[config.mk]
export PLATFORM = ihp-sg13g2
export DESIGN_NAME = prng_lfsr_stream
export DESIGN_NICKNAME = d
export VERILOG_FILES = /design/src/rtl/prng_pkg.sv /design/src/rtl/prng_step_div.sv /design/src/rtl/prng_lfsr_stream.sv
export SDC_FILE = /design/constraint.sdc
export NUM_CORES = 1
export LEC_CHECK = 0
export BUFFER_PORTS_ARGS = -buffer_cell sg13g2_buf_2
export CAP_MARGIN = 20
export CELL_PAD_IN_SITES_DETAIL_PLACEMENT = 1
export CELL_PAD_IN_SITES_GLOBAL_PLACEMENT = 1
export CORE_AREA = 20 20 147 276
export CTS_CLUSTER_DIAMETER = 50
export DETAILED_ROUTE_END_ITERATION = 10
export DIE_AREA = 0 0 167 296
export GPL_ROUTABILITY_DRIVEN = 0
export PLACE_DENSITY_LB_ADDON = 0.05
export SYNTH_ARGS = -nofsm -noshare
export SYNTH_HDL_FRONTEND = slang
export SYNTH_SLANG_ARGS = --single-unit
[constraint.sdc]
create_clock -name i_clk -period 2.47 [get_ports i_clk]
set_clock_uncertainty 0.1 [all_clocks]
set_input_delay 0.3705 -clock i_clk [delete_from_list [all_inputs] [get_ports i_clk]]
set_output_delay 0.3705 -clock i_clk [all_outputs]
set_load 0.005 [all_outputs]
[src/rtl/prng_pkg.sv]
// rtl/prng_pkg.sv - shared FSM states, default tap masks and the unrolled LFSR step function
package prng_pkg;

  typedef enum logic [1:0] {
    S_IDLE,
    S_WARMUP,
    S_RUN
  } prng_state_e;

  localparam logic [7:0]   TAPS_8   = 8'hB8;
  localparam logic [31:0]  TAPS_32  = 32'h8020_0003;
  localparam logic [63:0]  TAPS_64  = 64'hD800_0000_0000_0000;
  localparam logic [127:0] TAPS_128 = 128'h6000_0000_0000_0000_0000_0000_A000_0000;

  // Widest LFSR the step function handles; callers zero-extend into it.
  localparam int MAX_W = 256;

  typedef struct packed {
    logic [MAX_W-1:0] state;
    logic [MAX_W-1:0] bits;
  } step_res_t;

  // n Fibonacci steps on a w-bit state; first-produced bit ends up at bits[n-1].
  function automatic step_res_t lfsr_step_n(input logic [MAX_W-1:0] state,
                                            input logic [MAX_W-1:0] taps,
                                            input int               n,
                                            input int               w);
    step_res_t        r;
    logic [MAX_W-1:0] mask;
    logic             fb;
    mask    = {MAX_W{1'b1}} >> (MAX_W - w);
    r.state = state & mask;
    r.bits  = '0;
    for (int i = 0; i < n; i++) begin
      r.bits  = {r.bits[MAX_W-2:0], r.state[w-1]};
      fb      = ^(r.state & taps);
      r.state = ((r.state << 1) | MAX_W'(fb)) & mask;
    end
    return r;
  endfunction

endpackage

[src/rtl/prng_step_div.sv]
// rtl/prng_step_div.sv - enable-gated step divider, one tick every DIV enabled clocks
module prng_step_div #(
  parameter int DIV = 8
) (
  input  logic i_clk,
  input  logic i_rst_n,
  input  logic i_en,
  input  logic i_clr,
  output logic o_tick
);

  localparam int CW = (DIV > 1) ? $clog2(DIV) : 1;

  logic [CW-1:0] cnt_q, cnt_d;

  assign o_tick = i_en && !i_clr && (cnt_q == CW'(DIV - 1));

  always_comb begin
    cnt_d = cnt_q;
    if (i_clr) begin
      cnt_d = '0;
    end else if (i_en) begin
      cnt_d = o_tick ? '0 : cnt_q + CW'(1);
    end
  end

  always_ff @(posedge i_clk or negedge i_rst_n) begin
    if (!i_rst_n) begin
      cnt_q <= '0;
    end else begin
      cnt_q <= cnt_d;
    end
  end

endmodule

[src/rtl/prng_lfsr_stream.sv]
// rtl/prng_lfsr_stream.sv - seeded Fibonacci LFSR keystream source with warm-up and valid/ready output
module prng_lfsr_stream
  import prng_pkg::*;
#(
  parameter int               WIDTH     = 128,
  parameter logic [WIDTH-1:0] TAPS      = WIDTH'(TAPS_128),
  parameter int               OUT_BITS  = 8,
  parameter int               DIV       = 8,
  parameter int               WARMUP    = 16,
  parameter logic [WIDTH-1:0] SAFE_SEED = WIDTH'(1)
) (
  input  logic                i_clk,
  input  logic                i_rst_n,
  input  logic                i_en,
  input  logic [WIDTH-1:0]    i_seed,
  input  logic                i_seed_valid,
  output logic                o_seed_ready,
  output logic [OUT_BITS-1:0] o_ks_data,
  output logic                o_ks_valid,
  input  logic                i_ks_ready,
  output logic [WIDTH-1:0]    o_lfsr,
  output logic                o_seeded
);

  localparam int WW = (WARMUP > 0) ? $clog2(WARMUP + 1) : 1;

  prng_state_e         state_q, state_d;
  logic [WIDTH-1:0]    lfsr_q, lfsr_d;
  logic [OUT_BITS-1:0] data_q, data_d;
  logic                valid_q, valid_d;
  logic                pend_q, pend_d;
  logic [WW-1:0]       wcnt_q, wcnt_d;

  logic                tick;
  logic                step_req;
  logic                do_step;
  logic [WW-1:0]       wcnt_inc;
  step_res_t           step_res;
  logic [WIDTH-1:0]    lfsr_next;
  logic [OUT_BITS-1:0] step_word;
  logic                unused_bits;

  prng_step_div #(
    .DIV(DIV)
  ) u_div (
    .i_clk  (i_clk),
    .i_rst_n(i_rst_n),
    .i_en   (i_en && (state_q != S_IDLE)),
    .i_clr  (i_seed_valid),
    .o_tick (tick)
  );

  assign step_res    = lfsr_step_n(MAX_W'(lfsr_q), MAX_W'(TAPS), OUT_BITS, WIDTH);
  assign lfsr_next   = step_res.state[WIDTH-1:0];
  assign step_word   = step_res.bits[OUT_BITS-1:0];
  assign unused_bits = ^(step_res.state >> WIDTH) ^ ^(step_res.bits >> OUT_BITS);

  // A fresh tick can be consumed in the same clock; pending only carries a stalled one.
  assign step_req = pend_q || tick;
  assign wcnt_inc = wcnt_q + WW'(1);

  always_comb begin
    state_d = state_q;
    lfsr_d  = lfsr_q;
    data_d  = data_q;
    valid_d = valid_q;
    pend_d  = pend_q;
    wcnt_d  = wcnt_q;
    do_step = 1'b0;
    if (i_seed_valid) begin
      lfsr_d  = (i_seed == '0) ? SAFE_SEED : i_seed;
      valid_d = 1'b0;
      pend_d  = 1'b0;
      wcnt_d  = '0;
      state_d = (WARMUP == 0) ? S_RUN : S_WARMUP;
    end else begin
      if (tick) pend_d = 1'b1;
      if (valid_q && i_ks_ready) valid_d = 1'b0;
      case (state_q)
        S_WARMUP: begin
          if (i_en && step_req) begin
            do_step = 1'b1;
            wcnt_d  = wcnt_inc;
            if (wcnt_inc == WW'(WARMUP)) state_d = S_RUN;
          end
        end
        S_RUN: begin
          if (i_en && step_req && (!valid_q || i_ks_ready)) begin
            do_step = 1'b1;
            data_d  = step_word;
            valid_d = 1'b1;
          end
        end
        default: ;
      endcase
      if (do_step) begin
        lfsr_d = lfsr_next;
        pend_d = 1'b0;
      end
    end
  end

  always_ff @(posedge i_clk or negedge i_rst_n) begin
    if (!i_rst_n) begin
      state_q <= S_IDLE;
      lfsr_q  <= SAFE_SEED;
      data_q  <= '0;
      valid_q <= 1'b0;
      pend_q  <= 1'b0;
      wcnt_q  <= '0;
    end else begin
      state_q <= state_d;
      lfsr_q  <= lfsr_d;
      data_q  <= data_d;
      valid_q <= valid_d;
      pend_q  <= pend_d;
      wcnt_q  <= wcnt_d;
    end
  end

  assign o_seed_ready = 1'b1;
  assign o_ks_data    = data_q;
  assign o_ks_valid   = valid_q;
  assign o_lfsr       = lfsr_q;
  assign o_seeded     = (state_q == S_RUN);

endmodule

Word level (Yosys, flattened, before mapping) --
Index checks and enable logic that the tools add are counted.
Operators by class: bitwise operators 9, add/sub/neg operators 2, reductions and logical operators 29, eq/ne operators 4, mux-type cells 24
Operator list (count):
- 256-bit parity | 8
- 128-bit by 1-bit bitwise OR with 128-bit output | 8
- 128-bit two-way mux | 3
- 128-bit zero test | 1
- 5-bit two-way mux | 3
- 2-bit nonzero test | 6
- 1-bit two-way mux | 10
- 3-bit two-way mux | 3
- 2-bit two-way mux | 4
- 1-bit logical AND | 6
- 3-bit AND reduction | 2
- 5-bit by 1-bit adder with 5-bit output (second input constant) | 1
- 5-bit == test (second input constant) | 1
- 3-bit by 1-bit adder with 3-bit output (second input constant) | 1
- 3-bit == test (second input constant) | 1
- 3-bit nonzero test | 1
- 2-bit by 1-bit == test with 1-bit output (second input constant) | 1
- 2-bit == test (second input constant) | 1
- 1-bit zero test | 2
- 1-bit logical OR | 2
- 1-bit one-hot mux with 2 select lines | 1
- 2-bit AND reduction | 1
- 1-bit NOT | 1
Storage, ports and cells: input port bits 133, register bits 148, word-level logic and storage cells 75

Longest topological paths before layout --
depth in word-level cells 18, mapped depth 9, mapped depth without buffers 5

By module --
From an unflattened synthesis, not the netlist that was laid out.
Unflattened totals: cell total of the unflattened synthesis 842, area total of the unflattened synthesis 13852.9 µm²
By module, submodules not included:
- prng_lfsr_stream | times used 1, area an instance 13609.8 µm², cells each 829
- prng_step_div | times used 1, area an instance 243.1 µm², cells each 13

Least setup slack after synthesis --
Ideal clock, no wire load.
path kind input to register, start point input i_en, end point register lfsr_q[24], in the netlist o_lfsr[24], library setup time 123 ps, path buffers 4, cell stages on the path 9, arrival 1145 ps, setup slack 1103 ps, cells stage by stage o21ai_1 buf_4 or3_2 a22oi_1 buf_4 buf_8 buf_8 nor2_1 a21oi_1
On the way: word-level cells in the longest chain between the ends 10, elaborated cells on any way between the ends 11
RTL lines:
- start, declared | RTL line prng_lfsr_stream.sv:14 | input logic i_en,
- 1-bit logical AND | RTL line prng_lfsr_stream.sv:48 | .i_en (i_en && (state_q != S_IDLE)),
- 1-bit logical AND (2 in a row) | RTL line prng_step_div.sv:16 | assign o_tick = i_en && !i_clr && (cnt_q == CW'(DIV - 1));
- 1-bit logical OR | RTL line prng_lfsr_stream.sv:59 | assign step_req = pend_q || tick;
- 1-bit logical AND * | RTL line prng_lfsr_stream.sv:81, prng_lfsr_stream.sv:88
- 1-bit logical AND | RTL line prng_lfsr_stream.sv:88 | if (i_en && step_req && (!valid_q || i_ks_ready)) begin
- 1-bit two-way mux | RTL line prng_lfsr_stream.sv:88
- 1-bit one-hot mux with 2 select lines * | RTL line prng_lfsr_stream.sv:79 | case (state_q)
- 1-bit two-way mux * | RTL line prng_lfsr_stream.sv:70 | if (i_seed_valid) begin
- 2-bit nonzero test (no source line) *
- end signal, assigned | RTL line prng_lfsr_stream.sv:113 | lfsr_q <= lfsr_d;
- end, declared | RTL line prng_lfsr_stream.sv:28 | logic [WIDTH-1:0] lfsr_q, lfsr_d;
Mark *: on every way between the ends. The rest lies on a longest branch, timed or not. The select of a mux whose other input is x is not followed. A chain may end at the register's enable or synchronous reset.

Final worst setup path --
start point register state_q[1], end point register lfsr_q[67], in the netlist o_lfsr[67]
On the way: word-level cells in the longest chain between the ends 11, elaborated cells on any way between the ends 14
RTL lines:
- start, declared | RTL line prng_lfsr_stream.sv:27 | prng_state_e state_q, state_d;
- start signal, assigned | RTL line prng_lfsr_stream.sv:112 | state_q <= state_d;
- 2-bit nonzero test | RTL line prng_lfsr_stream.sv:48
- 1-bit logical AND | RTL line prng_lfsr_stream.sv:48
- 1-bit logical AND (2 in a row) | RTL line prng_step_div.sv:16
- 1-bit logical OR | RTL line prng_lfsr_stream.sv:59
- 1-bit logical AND | RTL line prng_lfsr_stream.sv:81, prng_lfsr_stream.sv:88
- 1-bit logical AND | RTL line prng_lfsr_stream.sv:88
- 1-bit two-way mux | RTL line prng_lfsr_stream.sv:88
- 1-bit one-hot mux with 2 select lines * | RTL line prng_lfsr_stream.sv:79
- 1-bit two-way mux * | RTL line prng_lfsr_stream.sv:70
- 2-bit nonzero test (no source line) *
Marked as above.

==> summary.md <==
| Metric | Value |
|---|---|
| Avg Inst Size Synth | `16.6 um^2` |
| Core area | `between 30,000 and 40,000 um^2` |
| Critical Path Sink Type | `register` |
| Max Cap Violations | `0` |
| Metal2 wire length | `~24,000 um` |
| Area growth, synth to finish | `29.1%` |
| H-tree Lvls | `5` |
| Max_slew headroom | `0.766` |
| Largest net degree at the start of global routing | `17` |
| Critical path's largest stage delay | `0.22 ns` |
| Via density | `between 6 and 7` |
| Detailed-route wire length per cell | `36.2 um` |
| CTS resizes | `0` |
| Worst-path cell chain | `o21ai_1, or3_2, a22oi_1, buf_8, buf_4, buf_2, buf_1, nor2_1, a21oi_1` |
| Synth Flop Type | `dfrbpq_1` |
| Required time worst endpoint | `approximately 2.6 ns` |
| Clk slew on worst S/H paths | `0.03 ns` |
| DR WL Metal3 | `19,700 um` |
| Tmin final | `about 1.7 ns` |
| Num CTS Buffers | `just under 50` |
| Post-Syn Nets | `977` |
| Worst hold stages | `2` |
| Grt ovf | `0` |
| Worst reg2reg path startpoint | `state_q[1]` |
| RSZ-0062 raised after global routing | `no` |
| Kind of critical path | `register to register` |
| Io pins | `about 270` |
| Dominant cells by area after synthesis | `dfrbpq_1 (52%), a21oi_1 (16%), nor2b_1 (7.8%)` |
| Reg2reg path depth | `9` |
| Non-filler cells, final | `between 1,000 and 1,500` |
| Cell variety after synth | `31` |
| Routed wire length | `44,500 um` |
| Initial DRT Pass Iterations | `4` |
| Tap cells | `0` |
| Synth Register Bits | `148` |
| FMAX | `between 0.5 and 0.6 GHz` |
| Count leader, synth | `a21oi_1` |
| Slowest CP cell | `dfrbpq_1` |
| First-pass GRT wire length | `about 63,000 um` |
| Die height | `roughly 300 um` |
| Cells after Synth | `844` |
| Share of layout cells above drive strength 1 | `0.269` |
| Worst-Skew Late Latency | `0.38 ns` |
| Sequential fraction of the synthesis area | `0.519` |
| Final setup vio count | `0` |
| CTS Root Cell | `buf_8` |
| Die area | `about 50,000 um^2` |
| Worst EP arrival | `approximately 1.9 ns` |
| Detail Placement HPWL | `between 30,000 and 40,000 um` |
| Deepest clock path buffer count | `3` |
| CP endpoint | `o_lfsr[67]` |
| Input/output buffers | `270` |
| Tot GR Track Use | `0.119` |
| Clock Sinks | `148` |
| Leakage power | `0.886 uW` |
| Maximum net fanout on the critical path | `8` |
| Core Rows | `67` |
| CTS Hold Bufs | `0` |
| N_diodes | `0` |
| Chip width | `167 um` |
| Status | `complete, but fails checks` |
| Max-fanout violation count | `1` |
| Crit share post-route | `0.701` |
| Vias in the first global route | `roughly 7,700` |
| Final hold violations | `0` |
| Fillers | `approximately 2,200` |
| Register Area | `slightly above 7000 um^2` |
| DR vias | `around 7,400` |
| Violated checks | `fanout limit` |
| Peak VDD IR | `5870 uV` |
| Post-route setup TNS | `0 ns` |
| Residual DRC count | `0` |
| HP Class | `input pin to register` |
| Post-synth top cells | `a21oi_1 (244), dfrbpq_1 (148), nor2_1 (135)` |
| R2r setup slk | `~0.74 ns` |
| Initial antenna violation count | `0` |
| Combined area of the multi-input logic cells | `between 5000 and 6000 um^2` |
| CTS tree | `done` |
| ANT nets after route | `0` |
| Power Density | `~420 nW/um^2` |
| Cell total after placement | `~1,200` |
| Metal4 WL | `1110 um` |
| Worst slew pin tran | `roughly 0.6 ns` |
| Crit path launch type | `register` |
| Initial Utilization | `0.435` |
| Crit. Startpoint | `state_q[1]` |
| Post-synth top area share | `0.519` |
| Final #Nets | `1,351` |
| # Post-CTS Setup Buffers | `0` |
| Final max-slew violation count | `0` |
| DR iter-0 viols | `around 330` |
| Warnings, synthesis | `1` |
| Synth Cell Area | `around 14,000 um^2` |
| Top cell type by total area after synthesis | `dfrbpq_1` |
| Reg-to-reg endpoint | `o_lfsr[67]` |
## layer usage
metal,GRT usage,up-vias,part of all wire
Metal1,-,3793,-
Metal2,0.305,3467,0.53
Metal3,0.181,107,0.44
Metal4,0.00315,4,0.025
Metal5,0,-,0.00061
## cell usage in the layout, fill, tap and decap left out, drive strengths merged, types with 2 or more instances in the layout
| cell | n |
|---|---|
| buf | 434 |
| a21oi | 244 |
| dfrbpq | 148 |
| nor2 | 135 |
| nor2b | 121 |
| nor4 | 35 |
| xnor2 | 25 |
| mux2 | 16 |
| o21ai | 15 |
| inv | 15 |
| nand2 | 11 |
| nand4 | 8 |
| xor2 | 6 |
| and2 | 3 |
| nand2b | 2 |
| and3 | 2 |
| or2 | 2 |
## metrics by stage
step | hold WS [ns] | cell area (um^2) | utilization | power, uW | worst slack (ns)
final | 0.101 | 18000 | 0.562 | 7500 | 0.738
after global routing | 0.0652 | 18000 | 0.562 | 7750 | 0.571
after CTS | 0.0695 | 18000 | 0.562 | 7530 | 0.714
after detailed placement | 0.206 | 16500 | 0.513 | 4710 | 0.550
after global placement | 0.184 | 16500 | 0.513 | 4690 | 0.597
after floorplan | 0.177 | 14000 | - | 4140 | 1.10
## worst max-delay path: cells and delay by family (launching register included)
| kind | cells | cell delay (ns) |
|---|---|---|
| AOI/OAI and AO/OA | 3 | 0.45 |
| buffers and inverters | 4 | 0.54 |
| DFF | 1 | 0.22 |
| and+or+nand+nor | 2 | 0.28 |
## layout make-up
class / instances / share of cell area
repair buffers: 385 / 0.184
tie cells: 1 / 0.000402
clock inverters: 12 / 0.00362
flip-flops and latches: 148 / 0.402
inverters: 3 / 0.00101
multi-input cells: 630 / 0.326
clock buffers: 49 / 0.0834
## power by group
group	switching (uW)	internal, uW	total, uW
clock network	879	1930	2810
logic	454	483	936
registers	216	3530	3750
## state kept, by name (all words and copies together), names as in the netlist
name,cells
o_lfsr,128
o_ks_data,8
wcnt_q,5
u_div.cnt_q,3
state_q,2
o_ks_valid,1
pend_q,1
## worst min path at each step
| stage | startpoint | to | slack [ns] |
|---|---|---|---|
| floorplan | wcnt_q[4] | wcnt_q[4] | 0.18 |
| global placement | wcnt_q[4] | wcnt_q[4] | 0.18 |
| detailed placement | o_lfsr[114] | o_lfsr[114] | 0.21 |
| CTS | i_seed_valid | u_div.cnt_q[0] | 0.07 |
| global route | i_seed_valid | u_div.cnt_q[0] | 0.07 |
| finish | i_seed_valid | u_div.cnt_q[0] | 0.10 |
## cells by family (layout without fill, tap and decap cells)
family,Yosys count,count (layout),synth area share
xor+xnor,31,31,0.0322
mux,16,16,0.0208
compound gates,261,261,0.170
simple gates,322,322,0.198
buf+inv,65,449,0.0595
flops,148,148,0.519
other cells,1,1,0.000519
No activity file was read; power rests on OpenSTA's default activity.
